This run uses the ASAP7 PDK with modified .lib files. The gates' delay, capacitance and power values were changed, so the results differ from those of the original ASAP7. The other PDK files (.lef, .gds, wire RC) are unchanged.

**src/rtl/instruction_cache_pkg.sv**
```systemverilog
// Shared definitions for the direct-mapped instruction cache.
// Purpose: address field widths, block geometry, controller state encoding
//          and a word-select helper used by the cache top level.
// Ports:   none (package).
package instruction_cache_pkg;

  localparam int ADDR_BITS       = 10;
  localparam int INDEX_BITS      = 3;
  localparam int WORD_BITS       = 2;
  localparam int OFFSET_BITS     = WORD_BITS + 2;
  localparam int TAG_BITS        = ADDR_BITS - OFFSET_BITS - INDEX_BITS;
  localparam int BLOCK_ADDR_BITS = ADDR_BITS - OFFSET_BITS;
  localparam int LINES           = 2 ** INDEX_BITS;
  localparam int BLOCK_BITS      = 32 * (2 ** WORD_BITS);

  typedef enum logic [1:0] {
    IDLE     = 2'd0,
    MEM_READ = 2'd1,
    UPDATE   = 2'd2
  } state_t;

  // Pick one 32-bit word out of a block; word 0 sits in the low bits.
  function automatic logic [31:0] select_word(input logic [BLOCK_BITS-1:0] block,
                                              input logic [WORD_BITS-1:0] word);
    logic [31:0] result;
    case (word)
      2'd0:    result = block[31:0];
      2'd1:    result = block[63:32];
      2'd2:    result = block[95:64];
      default: result = block[127:96];
    endcase
    return result;
  endfunction

endpackage

```
**src/rtl/instruction_cache_tag_array.sv**
```systemverilog
// Valid-bit and tag storage for the instruction cache, with a combinational
// lookup comparator. The asynchronous reset invalidates every line.
// Ports:
//   clk, rst_n     clock and asynchronous active-low reset
//   lookup_index   line selected by the current fetch address
//   lookup_tag     tag of the current fetch address
//   hit            line is valid and its stored tag matches lookup_tag
//   write_en       install write_tag into line write_index and mark it valid
//   write_index    line being filled
//   write_tag      tag of the block being filled
module instruction_cache_tag_array
  import instruction_cache_pkg::*;
(
  input  logic                  clk,
  input  logic                  rst_n,
  input  logic [INDEX_BITS-1:0] lookup_index,
  input  logic [TAG_BITS-1:0]   lookup_tag,
  output logic                  hit,
  input  logic                  write_en,
  input  logic [INDEX_BITS-1:0] write_index,
  input  logic [TAG_BITS-1:0]   write_tag
);

  logic [LINES-1:0]    valid;
  logic [TAG_BITS-1:0] tags [LINES];

  always_ff @(posedge clk or negedge rst_n) begin
    if (!rst_n) begin
      valid <= '0;
      tags  <= '{default: '0};
    end else if (write_en) begin
      valid[write_index] <= 1'b1;
      tags[write_index]  <= write_tag;
    end
  end

  assign hit = valid[lookup_index] && (tags[lookup_index] == lookup_tag);

endmodule

```
**src/rtl/instruction_cache.sv**
```systemverilog
// Direct-mapped, read-only instruction cache between the CPU fetch port and
// instruction memory. Hits answer in the same cycle; a miss stalls the CPU
// while a whole 16-byte block is read from memory and installed.
// Optional feature macro: ICACHE_STATS_EN adds hit_count / miss_count.
// Ports:
//   CLK           clock
//   RESET         asynchronous active-low reset
//   PC            fetch byte address (bits [9:2] used)
//   INSTRUCTION   fetched word, valid while BUSYWAIT is low
//   BUSYWAIT      CPU must hold PC and stall
//   mem_read      block read request to memory
//   mem_address   block address {tag,index} of the request
//   mem_readdata  block returned by memory, word 0 in [31:0]
//   mem_busywait  memory still servicing the request
//   hit_count     (ICACHE_STATS_EN) cycles spent idle on a hit
//   miss_count    (ICACHE_STATS_EN) block fetches started
module instruction_cache
  import instruction_cache_pkg::*;
(
  input  logic                       CLK,
  input  logic                       RESET,
  input  logic [31:0]                PC,
  output logic [31:0]                INSTRUCTION,
  output logic                       BUSYWAIT,
  output logic                       mem_read,
  output logic [BLOCK_ADDR_BITS-1:0] mem_address,
  input  logic [BLOCK_BITS-1:0]      mem_readdata,
  input  logic                       mem_busywait
`ifdef ICACHE_STATS_EN
  ,
  output logic [31:0]                hit_count,
  output logic [31:0]                miss_count
`endif
);

  state_t state;
  state_t next_state;

  logic [WORD_BITS-1:0]       word_sel;
  logic [INDEX_BITS-1:0]      index;
  logic [TAG_BITS-1:0]        tag;
  logic                       hit;
  logic [BLOCK_ADDR_BITS-1:0] fill_addr;
  logic [BLOCK_BITS-1:0]      data_array [LINES];
  logic                       unused_pc;

  assign word_sel  = PC[OFFSET_BITS-1:2];
  assign index     = PC[OFFSET_BITS+INDEX_BITS-1:OFFSET_BITS];
  assign tag       = PC[ADDR_BITS-1:OFFSET_BITS+INDEX_BITS];
  assign unused_pc = ^{PC[31:ADDR_BITS], PC[1:0]};

  instruction_cache_tag_array u_tags (
    .clk          (CLK),
    .rst_n        (RESET),
    .lookup_index (index),
    .lookup_tag   (tag),
    .hit          (hit),
    .write_en     (state == UPDATE),
    .write_index  (fill_addr[INDEX_BITS-1:0]),
    .write_tag    (fill_addr[BLOCK_ADDR_BITS-1:INDEX_BITS])
  );

  // The tag/valid write is deferred to UPDATE so the line only becomes a hit
  // after its data is already in place.
  always_ff @(posedge CLK or negedge RESET) begin
    if (!RESET) begin
      state <= IDLE;
    end else begin
      state <= next_state;
    end
  end

  always_comb begin
    next_state = state;
    case (state)
      IDLE:     if (!hit) next_state = MEM_READ;
      MEM_READ: if (!mem_busywait) next_state = UPDATE;
      UPDATE:   next_state = IDLE;
      default:  next_state = IDLE;
    endcase
  end

  // The miss address is latched on entry to MEM_READ so a wandering PC cannot
  // redirect a fill that is already in flight.
  always_ff @(posedge CLK or negedge RESET) begin
    if (!RESET) begin
      fill_addr <= '0;
    end else if (state == IDLE && !hit) begin
      fill_addr <= {tag, index};
    end
  end

  // Memory data is only trusted in the cycle it stops asserting busywait.
  always_ff @(posedge CLK) begin
    if (state == MEM_READ && !mem_busywait) begin
      data_array[fill_addr[INDEX_BITS-1:0]] <= mem_readdata;
    end
  end

  // Outputs are forced quiet while RESET is held, even though the cleared
  // tag array would otherwise report a miss.
  always_comb begin
    mem_read    = RESET && (state == MEM_READ);
    mem_address = fill_addr;
    BUSYWAIT    = RESET && ((state != IDLE) || !hit);
    INSTRUCTION = '0;
    if (RESET && state == IDLE && hit) begin
      INSTRUCTION = select_word(data_array[index], word_sel);
    end
  end

`ifdef ICACHE_STATS_EN
  always_ff @(posedge CLK or negedge RESET) begin
    if (!RESET) begin
      hit_count  <= '0;
      miss_count <= '0;
    end else if (state == IDLE) begin
      if (hit) begin
        hit_count <= hit_count + 32'd1;
      end else begin
        miss_count <= miss_count + 32'd1;
      end
    end
  end
`endif

endmodule

```
**config.mk**
```make
export PLATFORM = asap7
export DESIGN_NAME = instruction_cache
export DESIGN_NICKNAME = d
export VERILOG_FILES = /design/src/rtl/instruction_cache_pkg.sv /design/src/rtl/instruction_cache_tag_array.sv /design/src/rtl/instruction_cache.sv
export SDC_FILE = /design/constraint.sdc
export NUM_CORES = 1
export LEC_CHECK = 0
export ABC_AREA = 1
export ABC_CLOCK_PERIOD_IN_PS = 460
export BUFFER_PORTS_ARGS = -buffer_cell BUFx4_ASAP7_75t_R
export CORE_MARGIN = 1.5
export CORE_UTILIZATION = 60
export CORNER = WC
export DETAILED_ROUTE_END_ITERATION = 10
export MAX_ROUTING_LAYER = M5
export PLACE_DENSITY = 0.8
export SYNTH_ARGS = -nofsm -noshare
export SYNTH_HDL_FRONTEND = slang
export SYNTH_SLANG_ARGS = --single-unit
export WC_NLDM_LIB_FILES = /design/modified/asap7sc7p5t_AO_RVT_SS_nldm_211120.lib /design/modified/asap7sc7p5t_INVBUF_RVT_SS_nldm_220122.lib /design/modified/asap7sc7p5t_OA_RVT_SS_nldm_211120.lib /design/modified/asap7sc7p5t_SIMPLE_RVT_SS_nldm_211120.lib /design/modified/asap7sc7p5t_SEQ_RVT_SS_nldm_220123.lib
```
**constraint.sdc**
```tcl
# times in ps, capacitances in fF
create_clock -name CLK -period 460 [get_ports CLK]
set_input_delay 92 -clock CLK [delete_from_list [all_inputs] [get_ports CLK]]
set_output_delay 92 -clock CLK [all_outputs]
set_load 2 [all_outputs]
```
**asap7_excerpts/config.mk**
```make
# From asap7/config.mk (excerpt)
# A value set with ?= is a default, which the design's own settings replace.
export DONT_USE_CELLS          = *x1p*_ASAP7* *xp*_ASAP7*
export DONT_USE_CELLS          += SDF* ICG*
export PLACE_DENSITY ?= 0.60
export MIN_ROUTING_LAYER       ?= M2
export MIN_CLK_ROUTING_LAYER   ?= M4
export MAX_ROUTING_LAYER       ?= M7
```
**asap7_excerpts/tech.lef**
```lef
# From asap7/lef/asap7_tech_1x_201209.lef (excerpt)
LAYER M1
  TYPE ROUTING ;
  DIRECTION VERTICAL ;
  PITCH 0.036 ;
  WIDTH 0.018 ;
END M1
LAYER M2
  TYPE ROUTING ;
  DIRECTION HORIZONTAL ;
  WIDTH 0.018 ;
  PITCH 0.045 0.036 ;
END M2
LAYER M3
  TYPE ROUTING ;
  DIRECTION VERTICAL ;
  PITCH 0.036 ;
  WIDTH 0.018 ;
END M3
LAYER M4
  TYPE ROUTING ;
  DIRECTION HORIZONTAL ;
  PITCH 0.048 ;
  WIDTH 0.024 ;
END M4
LAYER M5
  TYPE ROUTING ;
  DIRECTION VERTICAL ;
  PITCH 0.048 ;
  WIDTH 0.024 ;
END M5
LAYER M6
  TYPE ROUTING ;
  DIRECTION HORIZONTAL ;
  PITCH 0.064 ;
  WIDTH 0.032 ;
END M6
LAYER M7
  TYPE ROUTING ;
  DIRECTION VERTICAL ;
  PITCH 0.064 ;
  WIDTH 0.032 ;
  TYPE ROUTING ;
  DIRECTION VERTICAL ;
END M7
# From asap7/lef/asap7sc7p5t_28_R_1x_220121a.lef (excerpt)
SITE asap7sc7p5t
  CLASS CORE ;
  SIZE 0.054 BY 0.270 ;
END asap7sc7p5t
```
**asap7_excerpts/setRC.tcl**
```tcl
# From asap7/setRC.tcl (excerpt)
# Resistance in kohm and capacitance in fF, per um of wire. Final timing uses extracted values instead.
set_layer_rc -layer M2 -resistance 4.62311E-02 -capacitance 1.84542E-01
set_layer_rc -layer M3 -resistance 3.63251E-02 -capacitance 1.53955E-01
set_layer_rc -layer M4 -resistance 2.03083E-02 -capacitance 1.89434E-01
set_layer_rc -layer M5 -resistance 1.93005E-02 -capacitance 1.71593E-01
set_layer_rc -layer M6 -resistance 1.18619E-02 -capacitance 1.76146E-01
set_layer_rc -layer M7 -resistance 1.25311E-02 -capacitance 1.47030E-01
set_wire_rc -signal -resistance 3.23151E-02 -capacitance 1.73323E-01
set_wire_rc -clock -resistance 5.13971E-02 -capacitance 1.44549E-01
```
**asap7_excerpts/modified/cells.lib**
```liberty
/* modified .lib (not the original values) */
/* An excerpt, not the whole library; the values are the modified ones that the flow read. It holds,
   for a selection of cell families, the type with the most total area after synthesis of the first
   run. It also covers part of the worst setup path after synthesis of the first run. Some of that
   path's arcs have their delay table, with only the index points near the path's slews and loads.
   Further tables are examples, with their first few index points only. Units and nominal
   conditions, the same in each file, are given once. Other cells, attributes and tables are
   omitted. */
/* /design/modified/asap7sc7p5t_AO_RVT_SS_nldm_211120.lib (modified) */
library (asap7sc7p5t_AO_RVT_SS_nldm_211120) {
  delay_model : table_lookup;
  capacitive_load_unit (1,ff);
  leakage_power_unit : "1pW";
  time_unit : "1ps";
  voltage_unit : "1V";
  input_threshold_pct_fall : 50;
  input_threshold_pct_rise : 50;
  nom_voltage : 0.63;
  output_threshold_pct_fall : 50;
  output_threshold_pct_rise : 50;
  slew_lower_threshold_pct_fall : 10;
  slew_lower_threshold_pct_rise : 10;
  slew_upper_threshold_pct_fall : 90;
  slew_upper_threshold_pct_rise : 90;
  lu_table_template (delay_template_7x7_x1) {
    variable_1 : input_net_transition;
    variable_2 : total_output_net_capacitance;
  }
  power_lut_template (power_template_7x7_x1) {
    variable_1 : input_transition_time;
    variable_2 : total_output_net_capacitance;
  }
  cell (AO21x1_ASAP7_75t_R) {
    area : 0.08748;
    leakage_power () {
      value : 1084.99;
    }
    pin (Y) {
      direction : output;
      function : "(A1 * A2) + (B)";
      max_capacitance : 46.08;
      timing () {
        related_pin : "A1";
        timing_sense : positive_unate;
        timing_type : combinational;
        cell_rise (delay_template_7x7_x1) {
          index_1 ("5, 10");
          index_2 ("0.72, 1.44");
          values ( \
            "18.6431, 22.6102", \
            "19.5971, 23.5666" \
          );
        }
      }
      internal_power () {
        related_pin : "B";
        when : "(!A1 * !A2)";
        rise_power (power_template_7x7_x1) {
          index_1 ("5, 10");
          index_2 ("0.72, 1.44, 2.88");
          values ( \
            "0.0478891, 0.0494601, 0.0506607", \
            "0.0465019, 0.0481337, 0.0494477" \
          );
        }
      }
    }
    pin (A1) {
      direction : input;
      capacitance : 0.581392;
    }
    pin (A2) {
      direction : input;
      capacitance : 0.596925;
    }
    pin (B) {
      direction : input;
      capacitance : 0.597929;
    }
  }
}
/* /design/modified/asap7sc7p5t_INVBUF_RVT_SS_nldm_220122.lib (modified) */
library (asap7sc7p5t_INVBUF_RVT_SS_nldm_211120) {
  lu_table_template (delay_template_7x7_x1) {
    variable_1 : input_net_transition;
    variable_2 : total_output_net_capacitance;
  }
  cell (BUFx2_ASAP7_75t_R) {
    area : 0.0729;
    leakage_power () {
      value : 1829.32;
    }
    pin (Y) {
      direction : output;
      function : "A";
      max_capacitance : 92.16;
      timing () {
        related_pin : "A";
        timing_sense : positive_unate;
        timing_type : combinational;
        cell_rise (delay_template_7x7_x1) {
          index_1 ("40, 80, 160");
          index_2 ("5.76, 11.52, 23.04");
          values ( \
            "40.306, 54.8189, 83.687", \
            "48.4706, 63.0858, 91.859", \
            "59.7376, 74.4409, 103.208" \
          );
        }
      }
    }
    pin (A) {
      direction : input;
      capacitance : 0.67871;
    }
  }
  cell (BUFx3_ASAP7_75t_R) {
    area : 0.08748;
    pin (Y) {
      direction : output;
      function : "A";
      max_capacitance : 92.16;
      timing () {
        related_pin : "A";
        timing_sense : positive_unate;
        timing_type : combinational;
        cell_fall (delay_template_7x7_x1) {
          index_1 ("5, 10, 20");
          index_2 ("5.76, 11.52");
          values ( \
            "26.4042, 34.1807", \
            "27.6579, 35.4519", \
            "30.5217, 38.3223" \
          );
        }
      }
    }
    pin (A) {
      direction : input;
      capacitance : 0.787527;
    }
  }
  cell (INVx1_ASAP7_75t_R) {
    area : 0.04374;
    leakage_power () {
      value : 827.375;
    }
    pin (Y) {
      direction : output;
      function : "!A";
      max_capacitance : 46.08;
    }
    pin (A) {
      direction : input;
      capacitance : 0.821848;
    }
  }
  cell (INVx2_ASAP7_75t_R) {
    area : 0.05832;
    pin (Y) {
      direction : output;
      function : "!A";
      max_capacitance : 92.16;
      timing () {
        related_pin : "A";
        timing_sense : negative_unate;
        timing_type : combinational;
        cell_rise (delay_template_7x7_x1) {
          index_1 ("10, 20, 40, 80");
          index_2 ("5.76, 11.52");
          values ( \
            "23.7357, 41.3022", \
            "27.2353, 44.6737", \
            "34.3563, 51.7764", \
            "46.648, 66.4393" \
          );
        }
      }
    }
    pin (A) {
      direction : input;
      capacitance : 1.57529;
    }
  }
}
/* /design/modified/asap7sc7p5t_OA_RVT_SS_nldm_211120.lib (modified) */
library (asap7sc7p5t_OA_RVT_SS_nldm_211120) {
  lu_table_template (delay_template_7x7_x1) {
    variable_1 : input_net_transition;
    variable_2 : total_output_net_capacitance;
  }
  power_lut_template (power_template_7x7_x1) {
    variable_1 : input_transition_time;
    variable_2 : total_output_net_capacitance;
  }
  cell (OA21x2_ASAP7_75t_R) {
    area : 0.10206;
    leakage_power () {
      value : 3643.69;
    }
    pin (Y) {
      direction : output;
      function : "(A1 * B) + (A2 * B)";
      max_capacitance : 92.16;
      timing () {
        related_pin : "A1";
        timing_sense : positive_unate;
        timing_type : combinational;
        cell_rise (delay_template_7x7_x1) {
          index_1 ("5, 10");
          index_2 ("1.44, 2.88");
          values ( \
            "28.6874, 34.1995", \
            "30.142, 35.6617" \
          );
        }
      }
      internal_power () {
        related_pin : "B";
        when : "(!A1 * A2)";
        rise_power (power_template_7x7_x1) {
          index_1 ("5, 10");
          index_2 ("1.44, 2.88, 5.76");
          values ( \
            "0.112876, 0.117835, 0.122455", \
            "0.111297, 0.116081, 0.12078" \
          );
        }
      }
    }
    pin (A1) {
      direction : input;
      capacitance : 0.518135;
    }
    pin (A2) {
      direction : input;
      capacitance : 0.548353;
    }
    pin (B) {
      direction : input;
      capacitance : 0.536924;
    }
  }
}
/* /design/modified/asap7sc7p5t_SIMPLE_RVT_SS_nldm_211120.lib (modified) */
library (asap7sc7p5t_SIMPLE_RVT_SS_nldm_211120) {
  lu_table_template (delay_template_7x7_x1) {
    variable_1 : input_net_transition;
    variable_2 : total_output_net_capacitance;
  }
  cell (AND2x2_ASAP7_75t_R) {
    area : 0.08748;
    leakage_power () {
      value : 1580.92;
    }
    pin (Y) {
      direction : output;
      function : "(A * B)";
      max_capacitance : 92.16;
      timing () {
        related_pin : "A";
        timing_sense : positive_unate;
        timing_type : combinational;
        cell_rise (delay_template_7x7_x1) {
          index_1 ("5, 10");
          index_2 ("1.44, 2.88, 5.76");
          values ( \
            "20.9654, 25.1692, 32.5733", \
            "22.0219, 26.2236, 33.6329" \
          );
        }
      }
    }
    pin (A) {
      direction : input;
      capacitance : 0.635444;
    }
    pin (B) {
      direction : input;
      capacitance : 0.696351;
    }
  }
  cell (NAND2x1_ASAP7_75t_R) {
    area : 0.08748;
    leakage_power () {
      value : 775.124;
    }
    pin (Y) {
      direction : output;
      function : "(!A) + (!B)";
      max_capacitance : 46.08;
      timing () {
        related_pin : "A";
        timing_sense : negative_unate;
        timing_type : combinational;
        cell_rise (delay_template_7x7_x1) {
          index_1 ("5, 10, 20");
          index_2 ("0.72, 1.44");
          values ( \
            "9.66157, 12.7251", \
            "10.7228, 13.8127", \
            "13.0062, 16.0773" \
          );
        }
      }
    }
    pin (A) {
      direction : input;
      capacitance : 1.16537;
    }
    pin (B) {
      direction : input;
      capacitance : 1.1648;
    }
  }
  cell (NOR3x1_ASAP7_75t_R) {
    area : 0.16038;
    leakage_power () {
      value : 1624.9;
    }
    pin (Y) {
      direction : output;
      function : "(!A * !B * !C)";
      max_capacitance : 46.08;
      timing () {
        related_pin : "A";
        timing_sense : negative_unate;
        timing_type : combinational;
        cell_rise (delay_template_7x7_x1) {
          index_1 ("20, 40, 80");
          index_2 ("0.72, 1.44");
          values ( \
            "9.13255, 11.5935", \
            "11.0558, 14.252", \
            "13.2258, 17.4059" \
          );
        }
      }
      timing () {
        related_pin : "B";
        timing_sense : negative_unate;
        timing_type : combinational;
        cell_fall (delay_template_7x7_x1) {
          index_1 ("40, 80, 160");
          index_2 ("1.44, 2.88, 5.76");
          values ( \
            "15.9164, 19.8717, 27.2469", \
            "21.8674, 27.0311, 35.1912", \
            "30.4342, 37.4272, 48.6494" \
          );
        }
      }
    }
    pin (A) {
      direction : input;
      capacitance : 1.53345;
    }
    pin (B) {
      direction : input;
      capacitance : 1.48645;
    }
    pin (C) {
      direction : input;
      capacitance : 1.4305;
    }
  }
  cell (NOR3x2_ASAP7_75t_R) {
    area : 0.2916;
    pin (Y) {
      direction : output;
      function : "(!A * !B * !C)";
      max_capacitance : 92.16;
      timing () {
        related_pin : "A";
        timing_sense : negative_unate;
        timing_type : combinational;
        cell_rise (delay_template_7x7_x1) {
          index_1 ("10, 20");
          index_2 ("1.44, 2.88");
          values ( \
            "7.91086, 10.4618", \
            "9.31887, 11.8168" \
          );
        }
      }
    }
    pin (A) {
      direction : input;
      capacitance : 3.10427;
    }
    pin (B) {
      direction : input;
      capacitance : 3.02162;
    }
    pin (C) {
      direction : input;
      capacitance : 2.77786;
    }
  }
  cell (OR2x2_ASAP7_75t_R) {
    area : 0.08748;
    leakage_power () {
      value : 1987.35;
    }
    pin (Y) {
      direction : output;
      function : "(A) + (B)";
      max_capacitance : 92.16;
      timing () {
        related_pin : "B";
        timing_sense : positive_unate;
        timing_type : combinational;
        cell_rise (delay_template_7x7_x1) {
          index_1 ("10, 20, 40");
          index_2 ("1.44, 2.88");
          values ( \
            "16.3843, 19.561", \
            "18.5366, 21.7397", \
            "22.7037, 25.895" \
          );
        }
      }
    }
    pin (A) {
      direction : input;
      capacitance : 0.525068;
    }
    pin (B) {
      direction : input;
      capacitance : 0.540371;
    }
  }
  cell (TIEHIx1_ASAP7_75t_R) {
    area : 0.04374;
    leakage_power () {
      value : 1.25266;
    }
    pin (H) {
      direction : output;
      function : "1";
    }
  }
}
/* /design/modified/asap7sc7p5t_SEQ_RVT_SS_nldm_220123.lib (modified) */
library (asap7sc7p5t_SEQ_RVT_SS_nldm_220123) {
  lu_table_template (delay_template_7x7) {
    variable_1 : input_net_transition;
    variable_2 : total_output_net_capacitance;
  }
  power_lut_template (passive_power_template_7x1) {
    variable_1 : input_transition_time;
  }
  cell (DFFHQNx1_ASAP7_75t_R) {
    area : 0.2916;
    leakage_power () {
      value : 2770.45;
    }
    pin (QN) {
      direction : output;
      function : "IQN";
      max_capacitance : 46.08;
      timing () {
        related_pin : "CLK";
        timing_sense : non_unate;
        timing_type : rising_edge;
        cell_rise (delay_template_7x7) {
          index_1 ("5, 10, 20");
          index_2 ("0.72, 1.44");
          values ( \
            "54.4259, 60.4624", \
            "55.8534, 61.8858", \
            "58.7608, 64.7893" \
          );
        }
      }
    }
    pin (CLK) {
      direction : input;
      capacitance : 0.540432;
      internal_power () {
        when : "(!D * !QN)";
        fall_power (passive_power_template_7x1) {
          index_1 ("5, 10");
          values ( \
            "0.365555, 0.363851" \
          );
        }
      }
    }
    pin (D) {
      direction : input;
      capacitance : 0.634918;
    }
    ff (IQN,IQNN) {
      clocked_on : "CLK";
      next_state : "!D";
    }
  }
}
```
The following results are with the modified .lib, not the original.
# Use of the excerpt's cells after synthesis of the first run

Cells by type:

| cell type        | number | area (µm²) |
|---|---|---|
| DFFHQNx1         | 1024   | 298.598 |
| AO21x1           | 904    | 79.082 |
| OA21x2           | 660    | 67.360 |
| NOR3x1           | 409    | 65.595 |
| NAND2x1          | 709    | 62.023 |
| BUFx2            | 346    | 25.223 |
| NOR3x2           | 30     | 8.748 |
| BUFx3            | 94     | 8.223 |
| OR2x2            | 66     | 5.774 |
| AND2x2           | 14     | 1.225 |
| INVx1            | 15     | 0.656 |
| INVx2            | 4      | 0.233 |
| TIEHIx1          | 1      | 0.044 |
| other types (14) | 1062   | 120.970 |
| total            | 5338   | 743.755 |

# Worst setup path after synthesis of the first run, arc by arc

OpenSTA, ideal clock, no wires.

Kind: input -> output
Input arrival: 92.0 ps

Arcs:

| cell type | pins   | transitions  | slew at the input (ps) | fanout | output load (fF) | arc delay (ps) |
|---|---|---|---|---|---|---|
| BUFx3     | A to Y | fall to fall | 0.0                    | 9      | 10.44            | 31.4 |
| INVx2     | A to Y | fall to rise | 32.2                   | 7      | 8.13             | 38.8 |
| BUFx3     | A to Y | rise to rise | 59.2                   | 10     | 12.89            | 50.5 |
| BUFx2     | A to Y | rise to rise | 52.4                   | 10     | 14.42            | 64.6 |
| NOR3x1    | B to Y | rise to fall | 83.7                   | 1      | 1.53             | 22.6 |
| NOR3x1    | A to Y | fall to rise | 21.6                   | 1      | 0.54             | 8.7 |
| OR2x2     | B to Y | rise to rise | 14.7                   | 1      | 1.19             | 16.8 |
| NOR2x1    | B to Y | rise to fall | 9.4                    | 1      | 3.09             | 12.3 |
| NOR3x2    | A to Y | fall to rise | 20.0                   | 1      | 2.00             | 10.3 |

Arrival time: 348.0 ps
Required time: 368.0 ps
Slack: 20.0 ps

The following results are with the modified .lib, not the original.
==> flow_metrics.tcl, run 1 <==
set metrics [dict create \
    synthArstFlopShare 0.0376 \
    start_util 0.607 \
    slowest_stage "DFFASRHQNx1" \
    chipWidth_um 38.2 \
    root_buffer "BUFx8" \
    route.vias.total 48500 \
    via_per_inst 8.15 \
    seq_area_frac_synth 0.422 \
    drc 0 \
    finalCriticalPeriod_ps 553 \
    ys_ff_latch 1064 \
    syn_area_per_cell_um2 0.139 \
    fin_ws_ps -93.3 \
    dieHeight_um 38.2 \
    port_buffers 178 \
    arrival_ps 461 \
    synth_cell_types 27 \
    h-tree-depth 2 \
    clock_latency_ps 129 \
    dpl_cell_area_um2 774 \
    peakVddDrop_mv 4.58 \
    synth_area_leaders "DFFHQNx1 (40%), AO21x1 (11%), OA21x2 (9.1%)" \
    slew_headroom 0.158 \
    synthCells 5338 \
    maxCapViolCount 0 \
    required_ps 368 \
    drtIter0Drc 1061 \
    cts_tree "built" \
    syn_area_um2 744 \
    place.gp.congestion 0.617 \
    drv_slew 0 \
    dieArea_mm2 0.00146 \
    ys_top_cells_by_count "DFFHQNx1 (1024), AO21x1 (904), NAND2x1 (709), OA21x2 (660), AOI21x1 (515)" \
    fp-row-count 129 \
    grt_max_degree 107 \
    drive_gt1_frac 0.262 \
    cts_sinks 1064 \
    routed_wl_um 15600 \
    end_kind "output port" \
    critPathMostFrequentCell "NAND2x1" \
    ys.flop_type "DFFHQNx1" \
    synthDominantCellAreaShare 0.401 \
    worst_pin_slew_ps 269 \
    fp.coreArea_mm2 0.00122 \
    crit_buf_inv 5 \
    status "finished with violations" \
    timing.final.crit_share 1.20 \
    yosysWarnings 1 \
    criticalPathCategory "register to output port" \
    violations "setup timing" \
    setup_viol 33 \
    areaGrowthSynthToFinish_pct 8.33 \
    crit_chain "INVx1 -> NAND2x1 -> NAND2x1 -> AOI21x1 -> NOR3x1 -> NOR2x1 -> NAND2x1 -> NOR2x2 -> INVx8 -> BUFx2 -> BUFx6f -> NOR3x2 -> BUFx4f" \
    worst_path_largest_cell_delay_ps 81 \
    io_pins 203 \
    power.density_mw_per_mm2 10700 \
    hold_class "input port to register" \
    first_pass_iters 6 \
    cts_buffer_depth 3 \
    skew_ps 18.2 \
    dp_hpwl_um 10300 \
    fmax_mhz 1810 \
    ant_nets 0 \
    design_area_um2 806 \
    synth_top_area_cell "DFFHQNx1" \
    worst_hold_slack_ps 9.45 \
    nets 5748 \
    critPathLaunchType "register" \
    grt_use_total 0.163 \
    finalHoldViolations 0 \
    rsz0062_at_grt "true" \
    overflow 0 \
    grt_pass1_vias 44000 \
    num_antenna_cells 0 \
    wl_per_cell_um 2.63 \
    yosysMostFrequentCell "DFFHQNx1" \
    cts_made_buffers 50 \
    crit_fanout 8 \
    path_clk_slew_ps 27 \
    power.leakage_uw 8.53 \
    grt_pass1_wl_um 24200 \
    cp_top_family "buffers and inverters" \
]
layout make-up:
class / instances / area, µm²
clock buffer: 66 / 17.8
clock inverter: 25 / 2.06
fill: 5940 / 419
inverter: 23 / 1.60
multi-input combinational: 3802 / 393
sequential: 1064 / 314
tap: 323 / 9.42
tie: 40 / 1.75
timing repair buffer: 604 / 65.9
per-layer routing:
| layer | part of all wire | routed length (µm) | track usage |
|---|---|---|---|
| M5 | 0.021 | 336 | 0.0196 |
| M3 | 0.50 | 7780 | 0.260 |
| M4 | 0.097 | 1520 | 0.0187 |
| M6 | 0 | 0 | - |
| M2 | 0.38 | 6010 | 0.311 |
| M7 | 0 | 0 | - |
sequential cells by signal (all words and copies together), names as in the netlist:
register,cells
data_array,1024
mem_address,6
u_tags.valid,8
state,2
u_tags.tags,24
worst paths after layout:
check / start / end / slack (ps) / cells after the start
setup / recovery: u_tags.tags[14] / INSTRUCTION[16] / -93 / 13
hold / removal: PC[6] / mem_address[2] / 9 / 4
setup reg to reg: state[1] / data_array[0][80] / 19 / 7
hold reg to reg: u_tags.valid[4] / u_tags.valid[4] / 62 / 1
max in group asynchronous: RESET / u_tags.tags[5] / 386 / 2
min in group asynchronous: RESET / u_tags.tags[15] / 21 / 2
worst register-to-register path, stage by stage (launching register included):
cell	delay, ps
DFFASRHQNx1	96
INVx1	31
OR3x1	35
INVx3	31
NAND2x1	29
BUFx24	41
NAND2x1	115
OA21x2	35
power breakdown:
part           switching [µW]  leakage [µW]  internal [µW]
Combinational            1570          5.12           1340
Sequential                972          3.00           3390
Clock                     863         0.402            500
cell families (layout without fill, tap and decap cells):
| family | count (synthesis) | after routing | share of synthesized area |
|---|---|---|---|
| other cells | 1 | 40 | 0.0000588 |
| buf+inv | 471 | 718 | 0.0492 |
| flops | 1064 | 1064 | 0.422 |
| simple gates | 1722 | 1722 | 0.251 |
| compound gates | 2080 | 2080 | 0.278 |
placed cells by master (no fill, tap or decap), drive strengths merged:
master	count
CKINVDC	1
NOR2	480
BUF	670
AO21	904
NAND2	709
AND3	10
AOI21	515
OR3	3
AND2	15
OAI21	1
DFFHQN	1024
TIEHI	40
OR2	66
NOR3	439
OA21	660
INV	47
DFFASRHQN	40
through the flow:
stage               setup slack (ps)  power (µW)  cells  utilization  TNS, ps
finish                         -93.3        8650   5947        0.658    -2815
global route                    -115        8930   5947        0.658    -3512
CTS                            -99.7        8650   5941        0.658    -3015
detailed placement             -44.3        7280   5712        0.632    -1338
global placement               -44.1        7230   5712        0.632    -1330
floorplan                       20.0        6910   5377            -        0
timing repair:
action / CTS / global route
hold buffers: 128 / 2
endpoints found under the hold margin: 358 / 4
gates resized for setup: 55 / 7
setup buffers: 10 / 6
pin swaps: 26 / 1
setup endpoints to repair: 33 / 33
Note: power is estimated with default switching activity, not from simulation.
==> inputs of run 2 (changes only) <==
--- a/config.mk
+++ b/config.mk
@@ -14,6 +14,7 @@
 export DETAILED_ROUTE_END_ITERATION = 10
 export MAX_ROUTING_LAYER = M5
 export PLACE_DENSITY = 0.8
+export RECOVER_POWER = 100
 export SYNTH_ARGS = -nofsm -noshare
 export SYNTH_HDL_FRONTEND = slang
 export SYNTH_SLANG_ARGS = --single-unit
The following results are with the modified .lib, not the original.
==> run 2 against run 1 <==
  * The run ends with slew limit, setup timing unresolved
  * Register-to-register slack worse by 84 ps
  * Largest power group unchanged
  * Global-route usage unchanged
  * Utilization fell by 0.18 points
  * Critical path depth stayed put
  * Cell count unchanged
  * Setup slack lost 1.7 ps
  * Total power fell by 0.11%
==> flow_metrics.tcl, run 2 (same netlist as run 1, synthesis figures left out) <==
set metrics [dict create \
    holdPathEnd "mem_address[2]" \
    place.gp.congestion 0.617 \
    skew_ps 18.3 \
    rsz0062_at_grt "true" \
    io_pins 203 \
    hold_class "input port to register" \
    areaGrowthSynthToFinish_pct 8.03 \
    fp-row-count 129 \
    final_core_util 0.656 \
    maxCapViolCount 0 \
    first_pass_iters 6 \
    finalHoldViolations 0 \
    dpl_cell_area_um2 774 \
    power.leakage_uw 8.43 \
    overflow 0 \
    wl_per_cell_um 2.63 \
    cts_sinks 1064 \
    required_ps 368 \
    drv_slew 134 \
    reg2reg_setup_slack_ps -65 \
    grt_pass1_vias 44000 \
    routed_wl_um 15700 \
    cts_tree "built" \
    layout_commonest_cell "DFFHQNx1" \
    start_util 0.607 \
    end_kind "output port" \
    grt_use_total 0.163 \
    ff2ff_path_depth 6 \
    timing.final.crit_share 1.21 \
    via_per_inst 8.15 \
    nets 5748 \
    peakVddDrop_mv 4.57 \
    dieArea_mm2 0.00146 \
    ant_nets 0 \
    dieHeight_um 38.2 \
    cts_buffer_depth 3 \
    h-tree-depth 2 \
    r2r-start "state[1]" \
    power.density_mw_per_mm2 10700 \
    fin_ws_ps -95.0 \
    min_path_cells 4 \
    num_antenna_cells 0 \
    clock_latency_ps 129 \
    finalCriticalPeriod_ps 555 \
    largest_reg_flops 1024 \
    path_clk_slew_ps 28 \
    fmax_mhz 1800 \
    criticalPathCategory "register to output port" \
    instances_no_fill 5947 \
    crit_fanout 8 \
    chipWidth_um 38.2 \
    cts_made_buffers 50 \
    port_buffers 178 \
    drc 0 \
    grt_max_degree 107 \
    final_cell_mix "DFFHQNx1 (1024), AO21x1 (904), NAND2x1 (709), OA21x2 (660), AOI21x1 (515)" \
    worst_pin_slew_ps 396 \
    worst_hold_slack_ps 9.41 \
    design_area_um2 803 \
    violations "slew limit, setup timing" \
    setup_viol 681 \
    slew_headroom -0.237 \
    holdCritStartpoint "PC[6]" \
    drive_gt1_frac 0.262 \
    worstReg2RegEnd "data_array[0][80]" \
    drtIter0Drc 1027 \
    arrival_ps 463 \
    dp_hpwl_um 10300 \
    status "finished with violations" \
    root_buffer "BUFx8" \
    nFillCells 5963 \
    fp.coreArea_mm2 0.00122 \
    grt_pass1_wl_um 24200 \
    route.vias.total 48400 \
    dpl.cell_count 5712 \
    critPathLaunchType "register" \
]
==> run 2: metrics by stage <==
step | setup WS [ps] | power [µW] | setup TNS (ps)
floorplan | 20.0 | 6910 | 0
global placement | -44.1 | 7230 | -1330
detailed placement | -44.3 | 7280 | -1338
CTS | -99.7 | 8650 | -3015
global route | -115 | 8920 | -24924
finish | -95.0 | 8640 | -17317
==> run 2: layout make-up <==
type	instances	area, µm²	area share
Clock inverter	25	2.06	0.00256
Sequential cell	1064	314	0.391
Inverter	23	1.53	0.00191
Multi-Input combinational cell	3802	393	0.490
Clock buffer	66	17.8	0.0222
Timing Repair Buffer	604	63.8	0.0794
Tap cell	323	9.42	0.0117
Tie cell	40	1.75	0.00218
==> run 2: worst max-delay path by stage <==
stage	from	to	slack, ps	cells after the start
after global placement	PC[4]	INSTRUCTION[31]	-44	14
after global routing	u_tags.tags[8]	INSTRUCTION[16]	-115	13
final	u_tags.tags[14]	INSTRUCTION[16]	-95	13
after detailed placement	PC[4]	INSTRUCTION[31]	-44	14
after floorplan	PC[6]	INSTRUCTION[10]	20	9
after CTS	u_tags.tags[6]	BUSYWAIT	-100	14
==> run 2: layer usage <==
layer / wire, µm / track usage / vias up
M2: 6040 / 0.311 / 27200
M4: 1510 / 0.0187 / 229
M1: - / - / 18500
M3: 7770 / 0.260 / 2491
M7: 0 / - / -
M6: 0 / - / 0
M5: 334 / 0.0196 / 0
==> run 2: critical path, cell delays in order (launching register included) <==
cell and delay, ps:
DFFASRHQNx1 81, INVx1 29, NAND2x1 13, NAND2x1 14, AOI21x1 17, NOR3x1 12, NOR2x1 9, NAND2x1 17
NOR2x2 17, INVx8 23, BUFx2 34, BUFx6f 19, NOR3x2 9, BUFx4f 23
==> run 2: repair_timing <==
action                     4_1_cts  5_1_grt
resized for setup               55        7
pin swaps                       26        1
setup endpoints to repair       33       33
setup buffers                   10        6
hold endpoints to repair       358        4
hold buffers                   128        2
cloned                           0        0
==> run 2: report_power, final <==
part	internal, µW	switching (µW)
registers	3390	971
logic	1340	1560
clock network	500	863
total	5230	3400
==> inputs of run 3 (changes only) <==
--- a/config.mk
+++ b/config.mk
@@ -6,11 +6,13 @@
 export NUM_CORES = 1
 export LEC_CHECK = 0
 export ABC_AREA = 1
-export ABC_CLOCK_PERIOD_IN_PS = 460
+export ABC_CLOCK_PERIOD_IN_PS = 455
 export BUFFER_PORTS_ARGS = -buffer_cell BUFx4_ASAP7_75t_R
+export CAP_MARGIN = 30
 export CORE_MARGIN = 1.5
-export CORE_UTILIZATION = 60
+export CORE_UTILIZATION = 58
 export CORNER = WC
+export CTS_BUF_LIST = BUFx2_ASAP7_75t_R
 export DETAILED_ROUTE_END_ITERATION = 10
 export MAX_ROUTING_LAYER = M5
 export PLACE_DENSITY = 0.8
==> constraint.sdc (replaced) <==
# times in ps, capacitances in fF
create_clock -name CLK -period 455 [get_ports CLK]
set_input_delay 91 -clock CLK [delete_from_list [all_inputs] [get_ports CLK]]
set_output_delay 91 -clock CLK [all_outputs]
set_load 2 [all_outputs]
The following results are with the modified .lib, not the original.
==> run 3 against run 2 <==
  * The run still ends with slew limit, setup timing unresolved
  * Die area increased by 3.2%
  * Hold slack improved by 19 ps
  * Design area increased by 6.5%
  * Via count increased by 8.3%
  * Highest routed layer unchanged
==> flow_metrics.tcl, run 3 (same netlist as run 1, synthesis figures left out) <==
set metrics [dict create \
    status "finished with violations" \
    violations "slew limit, setup timing" \
    wl_m4_um 1880 \
    wl_m2_um 6140 \
    first_pass_iters 4 \
    cts_buffer_depth 3 \
    fin_ws_ps -168 \
    r2r-start "state[1]" \
    drv_slew 26 \
    dp_hpwl_um 10500 \
    grt_pass1_wl_um 25800 \
    finalCriticalPeriod_ps 623 \
    crit_start "u_tags.tags[8]" \
    power.density_mw_per_mm2 10300 \
    final_cell_mix "BUFx2 (1154), DFFHQNx1 (1024), AO21x1 (904), NAND2x1 (709), OA21x2 (660)" \
    seqCellArea_um2 314 \
    wl_m3_um 8240 \
    end_kind "output port" \
    grt_max_degree 105 \
    drive_gt1_frac 0.359 \
    fp.coreArea_mm2 0.00127 \
    multi_input_area_um2 394 \
    num_antenna_cells 0 \
    ant_nets 0 \
    rsz0062_at_grt "true" \
    ff2ff_path_depth 8 \
    h-tree-depth 4 \
    fp-row-count 132 \
    nFillCells 6091 \
    slew_headroom -0.0714 \
    critPathLaunchType "register" \
    drc 0 \
    cts_sinks 1064 \
    grt_pass1_vias 48400 \
    port_buffers 178 \
    place.gp.congestion 0.616 \
    layout_commonest_cell "BUFx2" \
    finalHoldViolations 0 \
    timing.setup.tns_ps -27632 \
    worst_pin_slew_ps 343 \
    grt_use_total 0.169 \
    timing.final.crit_share 1.37 \
    drtIter0Drc 1001 \
    peakVddDrop_mv 3.67 \
    instances_no_fill 6821 \
    worstReg2RegEnd "data_array[4][34]" \
    skew_ps 20.6 \
    root_buffer "BUFx2" \
    start_util 0.584 \
    wl_per_cell_um 2.44 \
    dieArea_mm2 0.00151 \
    routed_wl_um 16600 \
    dieHeight_um 38.8 \
    path_clk_slew_ps 41 \
    route.vias.total 52500 \
    arrival_ps 532 \
    clock_latency_ps 197 \
    overflow 0 \
    setup_viol 850 \
    areaGrowthSynthToFinish_pct 15.0 \
    criticalPathCategory "register to output port" \
    final_core_util 0.671 \
    io_pins 203 \
    chipWidth_um 38.8 \
    via_per_inst 7.70 \
    required_ps 364 \
    crit_fanout 5 \
    reg2reg_setup_slack_ps -86 \
    power.leakage_uw 8.99 \
    fmax_mhz 1610 \
    cts_tree "built" \
    place_ws_ps -58.9 \
    largest_reg_flops 1024 \
    nets 6549 \
    holdCritStartpoint "mem_readdata[21]" \
    cts_made_buffers 163 \
    maxCapViolCount 0 \
    endpoint "INSTRUCTION[25]" \
    dpl.cell_count 5715 \
    hold_class "input port to register" \
]
run 3: cell types whose count changed in the layout (fill, tap and decap cells not counted), sizes merged:
cell     delta
INV         +5
CKINVDC     -1
BUF       +862
run 3: layout make-up:
type | count | area share
flip-flops and latches | 1064 | 0.367
clock buffers | 241 | 0.0205
repair buffers | 1291 | 0.135
multi-input cells | 3802 | 0.460
repair inverters | 1 | 0.000136
inverters | 23 | 0.00182
well taps | 331 | 0.0113
clock inverters | 28 | 0.00176
tie cells | 40 | 0.00205
run 3: where the power goes:
group | leakage (µW) | total, µW | switching (µW) | internal (µW)
Combinational | 5.74 | 3210 | 1690 | 1510
Sequential | 3.00 | 4400 | 981 | 3420
Clock | 0.240 | 1210 | 887 | 322
Total | 8.99 | 8820 | 3560 | 5250
run 3: how the worst min path moves through the flow:
stage,end,slack [ps],depth (start not counted)
2_1_floorplan,u_tags.valid[4],59,1
6_report,data_array[4][21],28,6
3_5_place_dp,u_tags.valid[7],63,1
4_1_cts,mem_address[2],0.8,7
5_1_grt,data_array[4][21],0.6,6
3_3_place_gp,u_tags.valid[6],63,1
run 3: what timing repair did:
action	4_1_cts	5_1_grt
setup endpoints to repair	39	39
cloned	2	0
hold buffers	675	122
setup buffers	29	11
pin swaps	32	3
gates resized for setup	83	11
hold endpoints to repair	1072	299
run 3: layer usage:
layer  vias up  track usage  part of all wire
M1       20200            -                 -
M2       28800        0.313              0.37
M3        3093        0.267              0.50
M4         373       0.0285              0.11
M5           0       0.0236             0.023
M6           0            -                 0
M7           -            -                 0
run 3: metrics by stage:
stage | hold WS (ps) | area [µm²] | total power (µW)
floorplan | 59.1 | 745 | 6990
global placement | 62.5 | 775 | 7320
detailed placement | 62.7 | 775 | 7370
CTS | 0.840 | 848 | 8770
global route | 0.553 | 856 | 9130
finish | 28.2 | 856 | 8820
run 3: critical path, stage by stage, from the launching register on:
cell and delay, ps:
DFFASRHQNx1 81, INVx1 28, NAND2x1 13, NAND2x1 14, AOI21x1 17, NOR3x1 13
NOR2x1 9, NAND2x1 18, NOR2x2 20, INVx8 20, BUFx3 31, BUFx12f 24
NOR3x2 13, BUFx6f 24
